===== src/rtl/mc_main_ctrl.sv =====
// Main control FSM for the multi-cycle MIPS datapath: sequences IR/A/B/ALUOut/MDR,
// drives mux selects, write enables and ALU control. Define MC_BNE_EN to decode bne.
module mc_main_ctrl #(
  parameter int CNT_W = 32
) (
  input  logic             clk,
  input  logic             reset,
  input  logic [5:0]       opcode,
  input  logic [5:0]       funct,
  input  logic             zero,
  input  logic             mem_ready,
  output logic             mem_read,
  output logic             mem_write,
  output logic             iord,
  output logic             ir_write,
  output logic             reg_dst,
  output logic             mem_to_reg,
  output logic             reg_write,
  output logic             alu_src_a,
  output logic [1:0]       alu_src_b,
  output logic [2:0]       alu_control,
  output logic [1:0]       pc_src,
  output logic             pc_en,
  output logic [3:0]       state,
  output logic [CNT_W-1:0] instr_count,
  output logic             illegal
);

  typedef enum logic [3:0] {
    S_FETCH  = 4'd0,
    S_DECODE = 4'd1,
    S_MEMADR = 4'd2,
    S_MEMRD  = 4'd3,
    S_MEMWB  = 4'd4,
    S_MEMWR  = 4'd5,
    S_RTEX   = 4'd6,
    S_ALUWB  = 4'd7,
    S_BEQ    = 4'd8,
    S_ADDIEX = 4'd9,
    S_ADDIWB = 4'd10,
    S_JUMP   = 4'd11
  } state_e;

  localparam logic [5:0] OP_RTYPE = 6'b000000;
  localparam logic [5:0] OP_J     = 6'b000010;
  localparam logic [5:0] OP_BEQ   = 6'b000100;
  localparam logic [5:0] OP_BNE   = 6'b000101;
  localparam logic [5:0] OP_ADDI  = 6'b001000;
  localparam logic [5:0] OP_LW    = 6'b100011;
  localparam logic [5:0] OP_SW    = 6'b101011;

  localparam logic [2:0] ALU_ADD = 3'b010;
  localparam logic [2:0] ALU_SUB = 3'b110;
  localparam logic [2:0] ALU_AND = 3'b000;
  localparam logic [2:0] ALU_OR  = 3'b001;
  localparam logic [2:0] ALU_SLT = 3'b111;

`ifdef MC_BNE_EN
  localparam logic BNE_EN = 1'b1;
`else
  localparam logic BNE_EN = 1'b0;
`endif

  logic [3:0] state_q, state_d;
  logic       funct_ok;
  logic [2:0] funct_alu;
  logic       is_bne;
  logic       retire;
  logic       decode_illegal;

  assign state  = state_q;
  assign is_bne = BNE_EN && (opcode == OP_BNE);

  always_comb begin
    funct_ok  = 1'b1;
    funct_alu = ALU_ADD;
    case (funct)
      6'b100000: funct_alu = ALU_ADD;
      6'b100010: funct_alu = ALU_SUB;
      6'b100100: funct_alu = ALU_AND;
      6'b100101: funct_alu = ALU_OR;
      6'b101010: funct_alu = ALU_SLT;
      default:   funct_ok  = 1'b0;
    endcase
  end

  always_comb begin
    // NOTE: every output gets a default before the case so no state can infer a latch.
    state_d     = S_FETCH;
    mem_read    = 1'b0;
    mem_write   = 1'b0;
    iord        = 1'b0;
    ir_write    = 1'b0;
    reg_dst     = 1'b0;
    mem_to_reg  = 1'b0;
    reg_write   = 1'b0;
    alu_src_a   = 1'b0;
    alu_src_b   = 2'b00;
    alu_control = 3'b000;
    pc_src      = 2'b00;
    pc_en       = 1'b0;
    case (state_q)
      S_FETCH: begin
        mem_read    = 1'b1;
        alu_src_b   = 2'b01;
        alu_control = ALU_ADD;
        ir_write    = mem_ready;
        pc_en       = mem_ready;
        state_d     = mem_ready ? S_DECODE : S_FETCH;
      end
      S_DECODE: begin
        alu_src_b   = 2'b11;
        alu_control = ALU_ADD;
        case (opcode)
          OP_LW, OP_SW: state_d = S_MEMADR;
          OP_RTYPE:     state_d = funct_ok ? S_RTEX : S_FETCH;
          OP_BEQ:       state_d = S_BEQ;
          OP_ADDI:      state_d = S_ADDIEX;
          OP_J:         state_d = S_JUMP;
          default:      state_d = is_bne ? S_BEQ : S_FETCH;
        endcase
      end
      S_MEMADR, S_ADDIEX: begin
        alu_src_a   = 1'b1;
        alu_src_b   = 2'b10;
        alu_control = ALU_ADD;
        if (state_q == S_ADDIEX)    state_d = S_ADDIWB;
        else if (opcode == OP_LW)   state_d = S_MEMRD;
        else                        state_d = S_MEMWR;
      end
      S_MEMRD: begin
        mem_read = 1'b1;
        iord     = 1'b1;
        state_d  = mem_ready ? S_MEMWB : S_MEMRD;
      end
      S_MEMWB: begin
        mem_to_reg = 1'b1;
        reg_write  = 1'b1;
      end
      S_MEMWR: begin
        mem_write = 1'b1;
        iord      = 1'b1;
        state_d   = mem_ready ? S_FETCH : S_MEMWR;
      end
      S_RTEX: begin
        alu_src_a   = 1'b1;
        alu_control = funct_alu;
        state_d     = S_ALUWB;
      end
      S_ALUWB: begin
        reg_dst   = 1'b1;
        reg_write = 1'b1;
      end
      S_BEQ: begin
        alu_src_a   = 1'b1;
        alu_control = ALU_SUB;
        pc_src      = 2'b01;
        pc_en       = zero ^ is_bne;
      end
      S_ADDIWB: reg_write = 1'b1;
      S_JUMP: begin
        pc_src = 2'b10;
        pc_en  = 1'b1;
      end
      default: state_d = S_FETCH;
    endcase
  end

  // Only the write-back / final states retire; illegal decodes return to FETCH uncounted.
  assign retire = (state_d == S_FETCH) &&
                  ((state_q == S_MEMWB) || (state_q == S_MEMWR) || (state_q == S_ALUWB) ||
                   (state_q == S_BEQ)   || (state_q == S_ADDIWB) || (state_q == S_JUMP));
  assign decode_illegal = (state_q == S_DECODE) && (state_d == S_FETCH);

  always_ff @(posedge clk) begin
    // NOTE: state registers use non-blocking assignments so every flop samples pre-edge values.
    if (reset) begin
      state_q     <= S_FETCH;
      instr_count <= '0;
      illegal     <= 1'b0;
    end else begin
      state_q <= state_d;
      if (retire)         instr_count <= instr_count + CNT_W'(1);
      if (decode_illegal) illegal     <= 1'b1;
    end
  end

endmodule


===== config.mk =====
export PLATFORM = asap7
export DESIGN_NAME = mc_main_ctrl
export DESIGN_NICKNAME = d
export VERILOG_FILES = /design/src/rtl/mc_main_ctrl.sv
export SDC_FILE = /design/constraint.sdc
export NUM_CORES = 1
export LEC_CHECK = 0
export BUFFER_PORTS_ARGS = -buffer_cell BUFx4_ASAP7_75t_R
export CORE_MARGIN = 1.5
export CORE_UTILIZATION = 32
export CORNER = WC
export DETAILED_ROUTE_END_ITERATION = 12
export SYNTH_ARGS = -nofsm -noshare
export SYNTH_HDL_FRONTEND = slang
export SYNTH_SLANG_ARGS = --single-unit

===== constraint.sdc =====
# times in ps, capacitances in fF
create_clock -name clk -period 854 [get_ports clk]
set_input_delay 170.8 -clock clk [delete_from_list [all_inputs] [get_ports clk]]
set_output_delay 170.8 -clock clk [all_outputs]
set_load 5 [all_outputs]

==> Word-level counts from Yosys, hierarchy flattened <==
Index checks and enable logic that the tools add are counted.
Widths: inputs -> output; s select.
{ "word_totals": {"register_bits": 37, "inputBits": 16, "out_inout_bits": 53, "wordCells": 65} }
{ "classes": {"n_addsub": 1, "n_eq_ne": 21, "n_mux": 22, "reduce_logical": 18} }
{ "ops": {"columns": ["operator", "n"], "rows": [
  ["$eq 6x6->1 const B", 7],
  ["$add 32x1->32 const B", 1],
  ["$pmux 4 s6", 1],
  ["$pmux 4 s5", 1],
  ["$eq 4x3->1 const B", 4],
  ["$eq 4x4->1 const B", 4],
  ["$mux 3", 4],
  ["$pmux 3 s4", 1],
  ["$mux 1", 10],
  ["$pmux 3 s3", 1],
  ["$eq 4x2->1 const B", 2],
  ["$logic_not 4->1", 2],
  ["$reduce_or 2->1", 4],
  ["$reduce_or 4->1", 2],
  ["$eq 6x2->1 const B", 1],
  ["$eq 6x3->1 const B", 1],
  ["$eq 6x4->1 const B", 1],
  ["$logic_not 6->1", 1],
  ["$pmux 2 s3", 1],
  ["$logic_or 1x1->1", 5],
  ["$reduce_or 5->1", 1],
  ["$eq 4x1->1 const B", 1],
  ["$mux 4", 1],
  ["$pmux 2 s2", 1],
  ["3 further kinds", 4]
]} }

==> Logic depth before layout (Yosys ltp) <==
Gate-level depths: netlist of the first run.
{ "depth": {"ltp_word": 8, "depth_mapped": 9, "ltp_nobuf": 6} }

==> Least setup slack after synthesis of the first run <==
No wires, ideal clock.
{ "synth_path": {"path_kind": "input to register", "start": "input port opcode[3]", "end": "register instr_count[21]", "arrival_ps": 517.2, "t_required_ps": 824.2, "setup_slack_ps": 306.9, "path_stages": 8, "path_cell_list": "XNOR2x2 -> AOI211x1 -> AO21x1 -> OR3x1 -> BUFx4f -> BUFx2 -> OR4x2 -> NAND2x1"} }
{ "synth_via": {"elab_chain_len": 6, "word_cells_on_any_way": 13} }
{ "synth_lines": {"columns": ["item", "line_no", "text"], "rows": [
  ["start, declared", "8", "input logic [5:0] opcode,"],
  ["$eq 6x6->1, on equally long branches", "114, 128", null],
  ["$reduce_or 2->1 or $mux 3 (tied branches)", "114, 128", null],
  ["$pmux 4 s5 or $mux 4 (tied branches)", "114, 127", null],
  ["$pmux 4 s6 *", "102", "case (state_q)"],
  ["$logic_not 4->1 *", "170", "assign retire = (state_d == S_FETCH) &&"],
  ["$logic_and 1x1->1 *", "170", null],
  ["end signal, assigned", "183", "if (retire) instr_count <= instr_count + CNT_W'(1);"],
  ["end, declared", "25", "output logic [CNT_W-1:0] instr_count,"]
]} }
Every way passes the cells marked *; elsewhere a longest branch is shown, timed or not.
A chain may end at the register's enable or synchronous reset.

==> Worst setup path in the final report of the first run <==
{ "layout_path": {"start": "register state_q[1] (netlist: state[1])", "end": "output port mem_read"} }
{ "layout_via": {"elab_chain_len": 3, "word_cells_on_any_way": 4} }
{ "layout_lines": {"columns": ["item", "line_no", "text"], "rows": [
  ["start, declared", "64", "logic [3:0] state_q, state_d;"],
  ["start signal, assigned", "182", "state_q <= state_d;"],
  ["$eq 4x2->1 or $logic_not 4->1 (tied branches)", "102", null],
  ["$reduce_or 2->1 (no source line) *", null, null],
  ["$mux 1 *", "102", null],
  ["end, declared", "12", "output logic mem_read,"]
]} }
Marked as above.

==> run metrics, run 1 <==
outcome finished, final reports clean; detailed placement HPWL roughly 660 um; ys flop type DFFHQNx1; syn nets approximately 350; Crit path required time 683 ps; DR vias/cell around 6.7; Final Hold Violating Endpoints 0; fraction of layout cells with a size suffix above 1 35.7%; DRC Markers 0; clock network power share 36.6%; cell row count 39; # IOs just under 70; critical path arrival 533 ps; cell family with most CP delay flip-flops; Sw Pwr between 0.000015 and 0.00002 W; final setup fails 0; Yosys top cell by area DFFHQNx1; crit end category primary output; CP max stage cell DFFHQNx1; CTS clk-pin slew, worst paths 36 ps; Period minus WS final about 700 ps; Achievable Freq between 1 and 1.5 GHz; CTS resizes 0; CP Max Fanout 20; ranking of synthesized cells by area DFFHQNx1 28%, OAI21x1 6.7%, OR3x1 5.7%; Die Span Y roughly 14 um; Routed WL between 800 and 900 um; M4 WL 83 um; Worst Hold End illegal; first-pass GRT wire length around 1400 um; VDD IR max ~0.9 mV; TritonCTS buffer count 5; Hold Buf Count CTS 0; R2R Setup Slk 220 ps; critical-path cell list INVx1 -> NAND2x1 -> AND4x1 -> BUFx4; gpl congestion ~0.54; Slew HR between 20% and 30%; CTS tree built; Root Buffer BUFx4; clk sinks 37; global-route total usage across every layer 5.31%; routed length per instance about 1.9 um; Initial Util between 30% and 40%; Critical Path Start Type flop; Cell variety after synth 39; clock buffer depth 2; FF-to-FF End instr_count[20]; total congestion overflow 0; synthesized area about 38 um2; Slew @ Worst Pin between 200 and 300 ps; Comb pwr share between 10% and 20%; Antenna Cells 0; RSZ-0062 raised after global routing false; Post-CTS Setup Repair Bufs 0; H-tree depth 2; PortBufs 68; Pleak about 700 nW; Detail Route Antenna Nets 0; RR Startpoint state[1]; min-delay src illegal; switching share of power between 20% and 30%; skew final roughly 6.3 ps; CP bufs+invs 2; vias in the first global route 2903; Clk Latency, worst-skew pair between 80 and 90 ps; CP Class flop to primary output; HP Class flop to flop; sequential share of power around 52%; MaxCap Viol Count 0; Initial DRT Pass Iterations 3; Cell Pwr Density 1710 nW/um2; area delta synth->final 21.0%; Synth top area share 28.3%; M2 Routed Length approximately 350 um; Yosys reg bits 37; Post-Synthesis Cells between 300 and 400; fin nets slightly below 400; post-synthesis sequential area ratio roughly 28%; setup TNS 0 ps; most common cell in the netlist INVx1; pin count of the biggest net entering global routing 26; DR iter-0 viols 79; Max stage delay on crit path 181 ps; part of the cycle the worst path needs approximately 82%; core area between 100 and 150 um2; reg2reg path depth 7; total power just under 0.00008 W; P_int between 0.00005 and 0.00006 W; most frequent cells after synthesis 49 x INVx1, 37 x DFFHQNx1, 25 x OR3x1, 22 x OAI21x1; via count between 3k and 4k; Mean Syn Cell Area between 0.1 and 0.15 um2; die width 13.9 um; async set or reset register ratio after synthesis 0%; Final Max Tran Viols 0; hold path depth 1; Die ar. about 190 um2; DR WL M3 400 um; Yosys Warn Count 1
[flip-flops by register name (all words and copies together), names as in the netlist]
name and flops:
illegal 1, instr_count 32, state 4
[through the flow]
step	util [%]	worst slack, ps	cells	instance area [um2]	hold slack (ps)
after global placement	39.6	251	451	45.2	81.7
after detailed placement	39.6	239	451	45.2	81.5
final	40.4	150	459	46.2	79.8
after global routing	40.4	128	459	46.2	85.7
after CTS	40.4	155	459	46.2	81.7
after floorplan	-	307	330	38.2	76.3
[logic make-up (layout without fill, tap and decap cells)]
kind of cell	after synthesis	in the layout	share of synthesized area (%)
AOI/OAI and AO/OA	64	64	20.7
xor gates and xnor gates	5	5	2.10
buffers and inverters	77	128	11.8
DFF	37	37	28.3
and+or+nand+nor	147	147	37.1
[area by class of cell]
cell class,count,area [um2]
inverter,50,2.20
multi-input combinational,216,22.9
clock buffer,8,0.948
timing repair buffer,70,7.10
tap,78,2.27
sequential,37,10.8
fill,589,68.1
[power groups by stage]
| stage | Clock [W] | Combinational, W | Sequential, W |
|---|---|---|---|
| 2_1_floorplan | 0 | 0.00000619 | 0.0000422 |
| 5_1_grt | 0.0000306 | 0.00000959 | 0.0000409 |
| 6_report | 0.0000288 | 0.00000919 | 0.0000409 |
| 3_5_place_dp | 0 | 0.00000922 | 0.0000425 |
| 3_3_place_gp | 0 | 0.00000919 | 0.0000425 |
| 4_1_cts | 0.0000293 | 0.00000925 | 0.0000409 |
[worst register-to-register path: stages, from the launching register on]
cell	delay, ps
DFFHQNx1	181
INVx1	107
NAND2x1	62
AOI22x1	31
OR3x1	55
BUFx2	61
OR5x2	86
AOI221x1	25
[cell usage in the layout, fill, tap and decap left out, drive strengths merged, types with 8 or more instances in the layout]
master  count
AND3       21
AND2       12
OR5        11
NAND2      12
AND4       10
OA211       8
OR2        11
NOR2       17
INV        50
BUF        78
OAI21      22
DFFHQN     37
OR4        25
OR3        25
AO21       10
[metal layers]
metal	up-vias	share of wire [%]	track usage, %
M1	1258	-	-
M2	1651	41	11.6
M3	142	47	10.2
M4	28	9.7	2.70
M5	0	2.5	1.38
M6	0	0	0
M7	-	0	0
[how the worst max path moves through the flow]
stage | to | slack (ps) | startpoint | depth (start not counted)
2_1_floorplan | instr_count[21] | 307 | opcode[3] | 8
3_3_place_gp | instr_count[20] | 251 | state[1] | 7
3_5_place_dp | instr_count[20] | 239 | state[1] | 7
4_1_cts | mem_read | 155 | state[1] | 4
5_1_grt | mem_read | 128 | state[1] | 4
6_report | mem_read | 150 | state[1] | 4
(Power assumes the default switching activity.)
==> run 2: changes to the inputs <==
clock period = 710 ps   (was 854 ps; I/O delays follow)
==> run 2 against run 1 <==
Effect of this change: utilization grew 0.34 points; first-iteration DRC count grew 10%; global-route usage is essentially flat; combinational power grew 24%; register-to-register slack lost 78 ps; largest cell class unchanged; flip-flop and latch count is the same; die area is the same; critical path depth grew 1.
==> run metrics, run 2 (synthesis gave the netlist of run 1 again) <==
# IOs 69 (unchanged); DR iter-0 viols 87 (+10%); Clk Latency, worst-skew pair 80 ps (about the same); Hold Buf Count CTS 0 (unchanged); crit end category primary output; Comb pwr share 11.5% (about the same); CP bufs+invs 2 (unchanged); VDD IR max 1.14 mV (+25%); via count 3112 (+1.1%); H-tree depth 2 (unchanged); routed length per instance 1.89 um (+1.6%); most frequent cells in the layout 73 x BUFx4, 49 x INVx1, 37 x DFFHQNx1, 25 x OR3x1, 22 x OAI21x1; Sw Pwr 0.0000223 W (+20%); Antenna Cells 0 (unchanged); clk sinks 37 (unchanged); fin nets 400 (+1.0%); RSZ-0062 raised after global routing false; Max stage delay on crit path 131 ps (-51 ps); Initial DRT Pass Iterations 3 (unchanged); Die ar. 194 um2 (unchanged); vias in the first global route 2896 (-0.24%); cell family with most CP delay flip-flops; first-pass GRT wire length 1400 um (+0.72%); cell row count 39 (unchanged); CTS tree built; MaxCap Viol Count 0 (unchanged); skew final 6.44 ps (+0.193 ps); Final Hold Violating Endpoints 0 (unchanged); Final Max Tran Viols 0 (unchanged); CP max stage cell DFFHQNx1; clock network power share 39.3% (+2.7 points); setup TNS 0 ps (unchanged); Routed WL 875 um (+2.2%); Achievable Freq between 1.5 and 2 GHz; global-route total usage across every layer 5.35% (+0.036 points); Slew @ Worst Pin 252 ps (+1.11 ps); die width 13.9 um (unchanged); outcome finished, final reports clean; Die Span Y 13.9 um (unchanged); Cell Pwr Density 2130 nW/um2 (+25%); PortBufs 68 (unchanged); gpl congestion 0.523 (-2.8%); CP Class flop to primary output; pre-CTS setup slack 122 ps (-116 ps); HP Class flop to flop; Pleak 713 nW (+1.2%); Root Buffer BUFx4; Slew HR 21.2% (-0.35 points); clock buffer depth 2 (unchanged); Biggest register instr_count; part of the cycle the worst path needs 85.8%; commonest non-fill, non-tap cell in the layout BUFx4; TritonCTS buffer count 5 (unchanged); final setup fails 0 (unchanged); number of flip-flops under the largest register name 32 (unchanged); Fillers 618 (+4.9%); CTS clk-pin slew, worst paths 34 ps (-2 ps); Period minus WS final approximately 610 ps; Crit path required time 568 ps (-115 ps); Critical Path Start Type flop; switching share of power 22.5% (-1.1 points); pin count of the biggest net entering global routing 26 (unchanged); sequential share of power 49.2% (-2.6 points); DR vias/cell 6.74 (+0.42%); total congestion overflow 0 (unchanged); detailed placement HPWL 674 um (+2.0%); Worst path most repeated cell AND3x1; DRC Markers 0 (unchanged); fraction of layout cells with a size suffix above 1 36.2% (+0.50 points); Initial Util 33.4% (unchanged); CTS resizes 0 (unchanged); CP Max Fanout 11 (-45%); Post-CTS Setup Repair Bufs 0 (unchanged); area delta synth->final 22.0%; critical-path cell list BUFx2 -> AND3x1 -> AND3x1 -> AO221x1 -> BUFx4; P_int 0.0000763 W (+28%); Detail Route Antenna Nets 0 (unchanged); critical path arrival 467 ps (-66 ps); final setup margin 101 ps (-48.9 ps); core area 114 um2 (unchanged)
==> run 2: path summary, 6_finish.rpt <==
kind,slack (ps),cells past startpoint,startpoint,end
hold / removal,81,1,illegal,illegal
setup / recovery,101,5,state[2],pc_en
setup reg to reg,142,7,state[2],instr_count[27]
hold reg to reg,81,1,illegal,illegal
==> run 2: metrics by stage <==
stage                     instance area, um2  total power [W]  utilization, %  std cells  hold slack, ps
after floorplan                         38.2        0.0000581               -        330            76.3
after global placement                  45.5        0.0000622            39.8        455            81.9
after detailed placement                45.5        0.0000622            39.8        455            82.7
after CTS                               46.6        0.0000998            40.7        462            82.9
after global routing                    46.6         0.000102            40.7        462            85.8
final                                   46.6        0.0000993            40.7        462            80.9
==> run 2: layout make-up <==
| cell class | instances | area [um2] | share of cell area (%) |
|---|---|---|---|
| Inverter | 50 | 2.20 | 4.73 |
| Multi-Input combinational cell | 216 | 22.9 | 49.1 |
| Tap cell | 78 | 2.27 | 4.88 |
| Timing Repair Buffer | 74 | 7.38 | 15.8 |
| Sequential cell | 37 | 10.8 | 23.2 |
| Clock buffer | 7 | 1.06 | 2.29 |
==> run 2: power groups by stage <==
stage / clock [W] / sequential, W / combinational (W)
floorplan: 0 / 0.0000508 / 0.00000736
global placement: 0 / 0.0000508 / 0.0000114
detailed placement: 0 / 0.0000508 / 0.0000114
CTS: 0.0000395 / 0.0000488 / 0.0000114
global route: 0.0000409 / 0.0000488 / 0.0000119
finish: 0.0000390 / 0.0000488 / 0.0000114
==> run 2: per-layer routing <==
metal	part of all wire [%]	wire, um	vias up	track usage (%)
M6	0	0	0	0
M2	40	348	1657	11.8
M4	9.8	86	29	2.50
M1	-	-	1265	-
M5	2.3	20	0	1.38
M7	0	0	-	0
M3	48	419	161	10.4
